$ cat src/rtl/spram_arb_pkg.sv
// Shared definitions for the two-master SPRAM arbiter: FSM states,
// owner encodings and default parameter widths.
package spram_arb_pkg;

    typedef enum logic [1:0] {
        ST_IDLE   = 2'd0,
        ST_ACCESS = 2'd1,
        ST_ACK    = 2'd2
    } arb_state_t;

    localparam logic OWN_M0 = 1'b0;
    localparam logic OWN_M1 = 1'b1;

    localparam int DEF_ADDR_W = 22;
    localparam int DEF_CNT_W  = 16;

endpackage : spram_arb_pkg

$ cat src/rtl/spram_arbiter_rr_pick2.sv
// Combinational 2-way round-robin picker: a lone requester always wins,
// on a tie the master that did not win last time is chosen.
module rr_pick2
    import spram_arb_pkg::*;
(
    input  logic [1:0] req,
    input  logic       last,
    output logic       valid,
    output logic       winner
);

    // Winner selection from the current requests and the previous grant
    always_comb begin
        valid  = |req;
        winner = OWN_M0;
        if (req == 2'b11) begin
            winner = ~last;
        end else if (req[1]) begin
            winner = OWN_M1;
        end
    end

endmodule : rr_pick2

$ cat src/rtl/spram_arbiter.sv
// Two-master round-robin arbiter in front of a single-port SPRAM.
// One access in flight at a time: IDLE -> ACCESS -> ACK -> IDLE.
// Optional build macro SPRAM_ARB_STATS_EN adds saturating grant and
// conflict counters (stat_m0, stat_m1, stat_conflict).
module spram_arbiter
    import spram_arb_pkg::*;
#(
    parameter int ADDR_W = DEF_ADDR_W,
    parameter int CNT_W  = DEF_CNT_W
) (
    input  logic        ck,
    input  logic        rst_n,
    input  logic        m0_cyc,
    input  logic        m0_we,
    input  logic [3:0]  m0_sel,
    input  logic [31:0] m0_addr,
    input  logic [31:0] m0_wdata,
    output logic [31:0] m0_rdata,
    output logic        m0_ack,
    input  logic        m1_cyc,
    input  logic        m1_we,
    input  logic [3:0]  m1_sel,
    input  logic [31:0] m1_addr,
    input  logic [31:0] m1_wdata,
    output logic [31:0] m1_rdata,
    output logic        m1_ack,
    output logic        ram_cyc,
    output logic        ram_we,
    output logic [3:0]  ram_sel,
    output logic [31:0] ram_addr,
    output logic [31:0] ram_wdata,
    input  logic [31:0] ram_rdata
`ifdef SPRAM_ARB_STATS_EN
    ,
    output logic [CNT_W-1:0] stat_m0,
    output logic [CNT_W-1:0] stat_m1,
    output logic [CNT_W-1:0] stat_conflict
`endif
);

    localparam logic [31:0] ADDR_MASK =
        (ADDR_W >= 32) ? '1 : ((32'd1 << ADDR_W) - 32'd1);

    arb_state_t  r_state;
    logic        r_owner;
    logic        r_last;
    logic        r_ram_cyc;
    logic [1:0]  r_ack;

    logic [1:0]  w_req;
    logic        w_valid;
    logic        w_winner;
    logic        w_own_we;
    logic [3:0]  w_own_sel;
    logic [31:0] w_own_addr;
    logic [31:0] w_own_wdata;

    assign w_req = {m1_cyc, m0_cyc};

    rr_pick2 u_pick (
        .req    (w_req),
        .last   (r_last),
        .valid  (w_valid),
        .winner (w_winner)
    );

    // Arbitration FSM; ram_cyc and the ack pulses are registered here
    always_ff @(posedge ck) begin
        if (!rst_n) begin
            r_state   <= ST_IDLE;
            r_owner   <= OWN_M0;
            r_last    <= OWN_M1;
            r_ram_cyc <= 1'b0;
            r_ack     <= '0;
        end else begin
            r_ack <= '0;
            case (r_state)
                ST_IDLE: begin
                    if (w_valid) begin
                        r_owner   <= w_winner;
                        r_last    <= w_winner;
                        r_ram_cyc <= 1'b1;
                        r_state   <= ST_ACCESS;
                    end
                end
                ST_ACCESS: begin
                    r_ack[r_owner] <= 1'b1;
                    r_state        <= ST_ACK;
                end
                ST_ACK: begin
                    r_ram_cyc <= 1'b0;
                    r_state   <= ST_IDLE;
                end
                default: begin
                    r_ram_cyc <= 1'b0;
                    r_state   <= ST_IDLE;
                end
            endcase
        end
    end

    // Forward the owner's request to the RAM and return read data to it
    always_comb begin
        w_own_we    = (r_owner == OWN_M1) ? m1_we    : m0_we;
        w_own_sel   = (r_owner == OWN_M1) ? m1_sel   : m0_sel;
        w_own_addr  = (r_owner == OWN_M1) ? m1_addr  : m0_addr;
        w_own_wdata = (r_owner == OWN_M1) ? m1_wdata : m0_wdata;

        ram_cyc   = r_ram_cyc;
        ram_we    = (r_state == ST_ACCESS) ? w_own_we : 1'b0;
        ram_sel   = r_ram_cyc ? w_own_sel : '0;
        ram_addr  = r_ram_cyc ? (w_own_addr & ADDR_MASK) : '0;
        ram_wdata = r_ram_cyc ? w_own_wdata : '0;

        m0_ack   = r_ack[0];
        m1_ack   = r_ack[1];
        m0_rdata = r_ack[0] ? ram_rdata : '0;
        m1_rdata = r_ack[1] ? ram_rdata : '0;
    end

`ifdef SPRAM_ARB_STATS_EN
    localparam logic [CNT_W-1:0] CNT_ONE = {{(CNT_W-1){1'b0}}, 1'b1};

    logic [CNT_W-1:0] r_stat_m0;
    logic [CNT_W-1:0] r_stat_m1;
    logic [CNT_W-1:0] r_stat_conflict;

    // Saturating grant and contention counters, evaluated in IDLE only
    always_ff @(posedge ck) begin
        if (!rst_n) begin
            r_stat_m0       <= '0;
            r_stat_m1       <= '0;
            r_stat_conflict <= '0;
        end else if (r_state == ST_IDLE) begin
            if (w_valid && (w_winner == OWN_M0) && (r_stat_m0 != '1))
                r_stat_m0 <= r_stat_m0 + CNT_ONE;
            if (w_valid && (w_winner == OWN_M1) && (r_stat_m1 != '1))
                r_stat_m1 <= r_stat_m1 + CNT_ONE;
            if ((&w_req) && (r_stat_conflict != '1))
                r_stat_conflict <= r_stat_conflict + CNT_ONE;
        end
    end

    assign stat_m0       = r_stat_m0;
    assign stat_m1       = r_stat_m1;
    assign stat_conflict = r_stat_conflict;
`else
    localparam int W_UNUSED_CNT_W = CNT_W;
`endif

endmodule : spram_arbiter

$ cat config.mk
export PLATFORM = asap7
export DESIGN_NAME = spram_arbiter
export DESIGN_NICKNAME = d
export VERILOG_FILES = /design/src/rtl/spram_arb_pkg.sv /design/src/rtl/spram_arbiter_rr_pick2.sv /design/src/rtl/spram_arbiter.sv
export SDC_FILE = /design/constraint.sdc
export NUM_CORES = 1
export LEC_CHECK = 0
export ABC_AREA = 1
export BUFFER_PORTS_ARGS = -buffer_cell BUFx2_ASAP7_75t_R
export CAP_MARGIN = 20
export CORE_ASPECT_RATIO = 1.5
export CORE_MARGIN = 3
export CORE_UTILIZATION = 23
export CORNER = TC
export DETAILED_ROUTE_END_ITERATION = 16
export SYNTH_ARGS = -nofsm -noshare
export SYNTH_HDL_FRONTEND = slang
export SYNTH_HIERARCHICAL = 1
export SYNTH_MINIMUM_KEEP_SIZE = 0
export SYNTH_SLANG_ARGS = --single-unit
$ cat constraint.sdc
# times in ps, capacitances in fF
create_clock -name ck -period 200 [get_ports ck]
set_clock_uncertainty 10 [all_clocks]
set_input_delay 20 -clock ck [delete_from_list [all_inputs] [get_ports ck]]
set_output_delay 20 -clock ck [all_outputs]
set_load 0.5 [all_outputs]
Word-level counts from Yosys, hierarchy flattened. Index checks and enable logic that the tools add are counted.

$lt $le $gt $ge: 2. Muxes and demuxes: 18. Eq/ne operators: 3. Bitwise operators: 2. Reduce and logical (&&, ||, !) cells: 6.

Operators with widths (count): $mux 32 (4); $mux 22 (2); $mux 4 (2); $mux 1 (6); $reduce_and 2->1 (3); $pmux 2 s2 (1); $eq 2x1->1 const B (1); $eq 2x2->1 const B (1); $logic_not 2->1 (1); $lt 1x2->1 const B (1); $mux 2 (1); $ne 2x1->1 const B (1); $not 1->1 (2); $pmux 1 s2 (1); $reduce_or 2->1 (1); $demux 1 s1 (1); $ge 1x1->1 const B (1); $logic_and 1x1->1 (1).

Bits in registers: 7. Output and inout bits: 136. Word-level logic and storage cells: 36. Bits of input ports: 174.

Longest topological paths before layout. Gate-level depths: netlist of the first run.

Word-level depth: 4. Depth in mapped cells: 5. Mapped depth without buffers: 5.

Modules after synthesis. Netlist of the first run, hierarchy kept.

Modules (own cells, without submodules): spram_arbiter (sequential area each 2.041 µm², cells each 284, area an instance 26.098 µm², instances 1); rr_pick2 (sequential area each 0.000 µm², cells each 3, area an instance 0.262 µm², instances 1).

Worst setup path after synthesis of the first run. No wires, ideal clock.

Path kind: register to output. Start: register r_owner. End: output port ram_wdata[23]. Cell stages (with the launch flop): 4. Buffers on the path: 1. Setup slack: 19.2 ps. Arrival: 150.8 ps. Cells stage by stage: DFFHQNx1 > BUFx3 > OA21x2 > OA21x2.

Longest elaborated chain between the ends: 2.

RTL lines: start: declaration (RTL line spram_arbiter.sv:45) `logic r_owner;`; start signal: assignment (RTL line spram_arbiter.sv:80) `r_owner <= w_winner;`; $mux 32 (RTL line spram_arbiter.sv:107) `w_own_wdata = (r_owner == OWN_M1) ? m1_wdata : m0_wdata;`; $mux 32 (RTL line spram_arbiter.sv:113) `ram_wdata = r_ram_cyc ? w_own_wdata : '0;`; end: declaration (RTL line spram_arbiter.sv:31) `output logic [31:0] ram_wdata,`.

No other way between the ends.

Worst setup path after layout of the first run.
Start: register r_owner. End: output port ram_addr[17].

Longest elaborated chain between the ends: 2.

RTL lines: $mux 22 (RTL line spram_arbiter.sv:106) `w_own_addr = (r_owner == OWN_M1) ? m1_addr : m0_addr;`; $mux 22 (RTL line spram_arbiter.sv:112) `ram_addr = r_ram_cyc ? (w_own_addr & ADDR_MASK) : '0;`; end: declaration (RTL line spram_arbiter.sv:30) `output logic [31:0] ram_addr,`.

No other way between the ends.

==> results of run 1 <==
## state kept, by name, indices dropped and copies added (netlist names)
register / flops
r_owner: 1
ram_cyc: 1
r_last: 1
r_state: 2
r_ack: 2
## final cells by class
class                           count  share of cell area, %
Timing Repair Buffer              316                   48.9
Tap cell                           94                   4.54
Multi-Input combinational cell    200                   38.3
Clock buffer                        4                  0.628
Inverter                           43                   3.46
Tie cell                           10                  0.725
Sequential cell                     7                   3.41
## power by group through the flow
stage | Clock (W) | Sequential, W | Combinational, W
final | 0.0000469 | 0.0000489 | 0.000372
after floorplan | 0 | 0.0000499 | 0.000175
after global routing | 0.0000499 | 0.0000491 | 0.000389
after global placement | 0 | 0.0000504 | 0.000297
after CTS | 0.0000474 | 0.0000488 | 0.000356
after detailed placement | 0 | 0.0000504 | 0.000299
## per-stage QoR
stage	utilization [%]	power (W)
6_report	54.7	0.000468
2_1_floorplan	-	0.000225
4_1_cts	51.4	0.000452
5_1_grt	54.7	0.000488
3_5_place_dp	44.0	0.000350
3_3_place_gp	44.0	0.000347
## cell usage in the layout, fill, tap and decap left out
cell type    n
NAND2x2      1
OA21x2     116
OAI21x1      1
BUFx2      156
NOR2x2      63
AND3x1       2
AOI21x1      3
BUFx12f     20
AO21x1       1
TIELOx1     10
INVx1       38
INVx8        1
BUFx3      130
BUFx4        3
DFFHQNx2     1
OR2x2        1
AOI211x1     1
DFFHQNx1     6
INVx2        1
BUFx4f       1
NAND2x1      6
INVx3        3
BUFx6f      10
NOR2x1       2
AND2x2       3
## logic make-up (layout without fill, tap and decap cells)
kind of cell | count (synthesis) | in the layout
compound gates | 122 | 122
buf+inv | 79 | 363
simple gates | 78 | 78
flops | 7 | 7
other cells | 1 | 10
## worst max-delay path: stages (launching register included)
cell	delay, ps
DFFHQNx2	64
BUFx6f	28
BUFx12f	22
OA21x2	24
OA21x2	18
BUFx3	19
## routing by layer
metal	GRT usage, %	vias up	share of wire, %
M2	10.5	1837	23
M1	-	1481	-
M6	0	0	0
M3	13.7	355	40
M4	7.58	197	19
M7	0	-	0
M5	7.78	0	18
## how the worst max path moves through the flow
stage / start / to / slack, ps
finish: r_owner / ram_addr[17] / -53
global route: r_owner / ram_addr[17] / -60
CTS: r_owner / ram_addr[17] / -52
detailed placement: r_owner / ram_wdata[9] / -10
global placement: r_owner / ram_wdata[1] / -8
floorplan: r_owner / ram_wdata[23] / 19
## timing repair
item / in CTS / in global routing
gates resized for setup: 210 / 59
gates cloned: 11 / 3
setup buffers: 7 / 0
endpoints found under the setup margin: 126 / 126
endpoints found under the hold margin: 5 / 0
pin swaps: 38 / 1
hold buffers: 2 / 0
==> results.ini, run 1 <==
[sta]
slew_violations=0
fin_ws_ps=-52.9
tightestPinTransition_ps=46.3
max_freq_mhz=3950
hold_viol_final=0
slew_headroom_pct=85.5
rsz0062_at_grt=yes
fin_crit_sh_pct=126
holdWs_ps=3.43
period_minus_slack_ps=253
setup_viol=125
tns_ps=-3939

[critical_path]
r2r-end=r_owner
start_kind=register
path_max_fanout=14
path_class=register to primary output
reg2reg_from=r_owner
ff2ff_setup_slack_ps=6
crit_arrival_ps=223
r2r.worst_path.cells=6
cp-end-kind=primary output
cp.required_ps=170

[route]
wl_m4_um=372
avgViaCountPerCell=5.74
detail-route-antenna-nets=0
drt_first_pass_iters=3
drt-total-wl_mm=1.99
wl_m3_um=786
m2_length_um=462
drt_drc_violations_left=0
vias=3870
wl_per_cell_um=2.95
initialDrtViolationCount=17

[die]
core_area_sq_um=110
pin_count=310
die_h_um=19.1
dieWidth_um=14.7
dieArea_sq_um=282
start_util_pct=23.9
rows=47

[synthesis]
synth_comb_area_leader=compound AO/OA/AOI/OAI gates
synthTopCellsByArea=OA21x2 (45%), NOR2x1 (22%), DFFHQNx1 (7.7%)
yosysTopAreaCellShare_pct=44.9
synthArstFlopShare_pct=0
synth.most_common_cell=OA21x2
yosysWarnings=33
synth_xor_area_share_pct=0
synthAdderAreaFrac_pct=0
synth_area_per_cell_sq_um=0.0919
ys_types=18
synth_area_sq_um=26.4
synth_compound_gate_area_share_pct=47.7
synthSimpleGateAreaFrac_pct=25.9
yosysSeqAreaShare_pct=7.74
synth_ff_type=DFFHQNx1
postSynthCellCount=287
ys_ff_latch=7
yosysTopAreaCell=OA21x2
synthTopCellsByCount=OA21x2 (116), NOR2x1 (65), INVx1 (40)

[power]
p_switching_w=0.000157
switching_share_pct=33.6
power_leakage_nw=74.2
p_int_w=0.000310
power_frac_seq_pct=10.5
p_comb_share_pct=79.5
power_density_nw_per_um2=7750
vdd_drop_max_uv=1820
clkPwrFrac_pct=10.0

[worst_hold_path]
hold_class=input pin to register
whs_path_depth=5
min-delay-start=m1_cyc
min_to=r_last

[cells_and_area]
antennaDiodeCount=0
nFillCells=573
nets=755
multi_input_area_sq_um=23.1
final_cell_count_no_fill=674
area_growth_pct=129
final_cell_area_sq_um=60.3
drive_gt1_share_pct=87.9
register_area_sq_um=2.06

[global_routing]
grt.overflow.total=0
grt.total_usage_pct=7.85
grt_pass1_wl_mm=2.62
grt_max_degree=23
grt_pass1_vias=3853

[placed_design]
dp_slack_ps=-9.71
place_inst=647
placed_area_sq_um=48.6
port_buffers=279
gp_congestion=0.553
hpwl_mm=1.66

[clock_network]
cts_made_buffers=3
clk_latency_ps=46
cts.clk_slew.worst_paths_ps=13
htree_levels=1
root_buffer=BUFx4
cts_max_path_buffers=2
cts.sinks=7
tritoncts=built

[run_status]
status=finished, violations left
violations=setup timing

[job]
maxCapViolations=0

Note: power is estimated with default switching activity, not from simulation.
==> run 2, diff against run 1 <==
--- a/config.mk
+++ b/config.mk
@@ -5,13 +5,14 @@
 export SDC_FILE = /design/constraint.sdc
 export NUM_CORES = 1
 export LEC_CHECK = 0
-export ABC_AREA = 1
+export ABC_AREA = 0
 export BUFFER_PORTS_ARGS = -buffer_cell BUFx2_ASAP7_75t_R
 export CAP_MARGIN = 20
 export CORE_ASPECT_RATIO = 1.5
 export CORE_MARGIN = 3
 export CORE_UTILIZATION = 23
 export CORNER = TC
+export CTS_CLUSTER_SIZE = 14
 export DETAILED_ROUTE_END_ITERATION = 16
 export SYNTH_ARGS = -nofsm -noshare
 export SYNTH_HDL_FRONTEND = slang
==> results.ini, run 2 <==
[run_status]
status=finished, violations left
violations=setup timing

[global_routing]
grt_max_degree=60
grt.overflow.total=0
grt_pass1_wl_mm=2.64
grt.total_usage_pct=7.41
grt_pass1_vias=3915

[critical_path]
cp-end-kind=primary output
critPathMaxStageDelay_ps=62
path_class=register to primary output
crit_chain=BUFx6f -> BUFx6f -> AND2x2 -> AO21x1 -> AND2x4 -> BUFx2
cp_top_family=buffers and inverters
path_max_fanout=10
cp.required_ps=170
start_kind=register
crit_slowest_cell=DFFHQNx2
path_buf_inv=3
crit_arrival_ps=246
crit_top_cell=BUFx6f

[synthesis]
yosysTopAreaCell=AND2x2
yosysTopAreaCellShare_pct=51.4
ys_ff_latch=7
synth.most_common_cell=AND2x2
synthTopCellsByCount=AND2x2 (172), AO21x1 (61), BUFx2 (26)
postSynthCellCount=308
synth_ff_type=DFFHQNx1
synthTopCellsByArea=AND2x2 (51%), AO21x1 (18%), DFFHQNx1 (7.0%)
synth_area_sq_um=29.3
synthArstFlopShare_pct=0
yosysWarnings=33
yosysSeqAreaShare_pct=6.97
synth_area_per_cell_sq_um=0.0951
ys_types=20

[power]
power_density_nw_per_um2=6900
power_leakage_nw=84.4
power_w=0.000423
vdd_drop_max_uv=2100

[route]
initialDrtViolationCount=51
avgViaCountPerCell=5.61
drt_first_pass_iters=3
detail-route-antenna-nets=0
drt_drc_violations_left=0
wl_per_cell_um=3.01
drt-total-wl_mm=2.07
vias=3854

[sta]
period_minus_slack_ps=276
max_freq_mhz=3620
setup_viol=125
fin_crit_sh_pct=138
tightestPinTransition_ps=54.1
slew_headroom_pct=83.1
slew_violations=0
fin_ws_ps=-76.1
hold_viol_final=0
rsz0062_at_grt=yes

[die]
dieArea_sq_um=302
start_util_pct=23.6
pin_count=310
core_area_sq_um=124
die_h_um=19.8
dieWidth_um=15.2
rows=50

[cells_and_area]
register_area_sq_um=2.06
antennaDiodeCount=0
most-common-layout-cells=BUFx2 (208), AND2x2 (108), BUFx6f (80)
final_cell_count_no_fill=687
final_cell_area_sq_um=61.4
drive_gt1_share_pct=84.5
largestRegisters=r_ack: 2 flops, r_state: 2 flops
layout_commonest_cell=BUFx2
nets=762
nFillCells=649
area_growth_pct=110
utilization_pct=49.5
multi_input_area_sq_um=26.9

[clock_network]
htree_levels=1
cts_made_buffers=3
cts_max_path_buffers=2
cts.sinks=7
clk_latency_ps=46
cts.clk_slew.worst_paths_ps=13
root_buffer=BUFx4
tritoncts=built

[placed_design]
dp_slack_ps=-29.1
place_inst=673
placed_area_sq_um=50.9
gp_congestion=0.552
port_buffers=279
hpwl_mm=1.73

[worst_hold_path]
hold_class=input pin to register

[job]
maxCapViolations=0

==> run 2: cell types whose count changed after synthesis, sizes merged, moves of 2 or more <==
| cell | change |
|---|---|
| AND2 | +179 |
| OA21 | -116 |
| NOR2 | -64 |
| AO21 | +60 |
| INV | -34 |
| NAND2 | -4 |
| AOI21 | -2 |
==> run 2: power by group <==
group	switching (W)	leakage, nW	total, W	internal (W)
Sequential	0.00000219	1.62	0.0000485	0.0000463
Clock	0.0000148	0.426	0.0000464	0.0000316
Combinational	0.000121	82.3	0.000328	0.000208
Total	0.000138	84.4	0.000423	0.000285
==> run 2: timing repair <==
item | in CTS | in global routing
setup endpoints to repair | 124 | 126
hold buffers | 1 | 0
gates cloned | 6 | 2
setup buffers | 1 | 0
endpoints found under the hold margin | 4 | 0
pin swaps | 30 | 46
gates resized for setup | 136 | 97
==> run 2: through the flow <==
stage / hold slack (ps) / TNS (ps)
detailed placement: 37.6 / -1423
CTS: 5.22 / -5074
global placement: 37.5 / -1367
finish: 6.08 / -5363
global route: 6.80 / -6219
floorplan: 12.6 / 0
==> run 2: cell families after synthesis <==
family	after synthesis	share of synthesized area (%)
buf+inv	44	13.9
compound gates	63	19.0
other cells	1	0.149
flops	7	6.97
simple gates	193	59.9
==> run 2: worst paths after layout <==
| path | from | end | slack [ps] | cells past startpoint |
|---|---|---|---|---|
| max | r_owner | ram_wdata[23] | -76 | 6 |
| max reg2reg | r_owner | r_owner | 27 | 3 |
| min | rst_n | ram_cyc | 6 | 3 |
| min reg2reg | r_last | r_last | 61 | 2 |
==> run 2: worst reg2reg max path: cells and delay by family, from the launching register on <==
family | cells | stage delay (ps)
simple gates | 1 | 23
buf+inv | 1 | 40
flops | 1 | 62
compound gates | 1 | 28
==> run 2: layer usage <==
layer | up-vias | wire [um] | global-route usage, %
M1 | 1496 | - | -
M2 | 1792 | 453 | 9.49
M3 | 342 | 866 | 13.5
M4 | 220 | 295 | 5.72
M5 | 2 | 455 | 8.50
M6 | 2 | 0 | 0
M7 | - | 0 | 0
==> run 2: final cells by class <==
cell class	instances	area share, %
repair buffers	301	45.8
flip-flops and latches	7	3.35
tie cells	10	0.713
well taps	100	4.75
inverters	9	0.974
clock buffers	4	0.618
multi-input cells	256	43.8
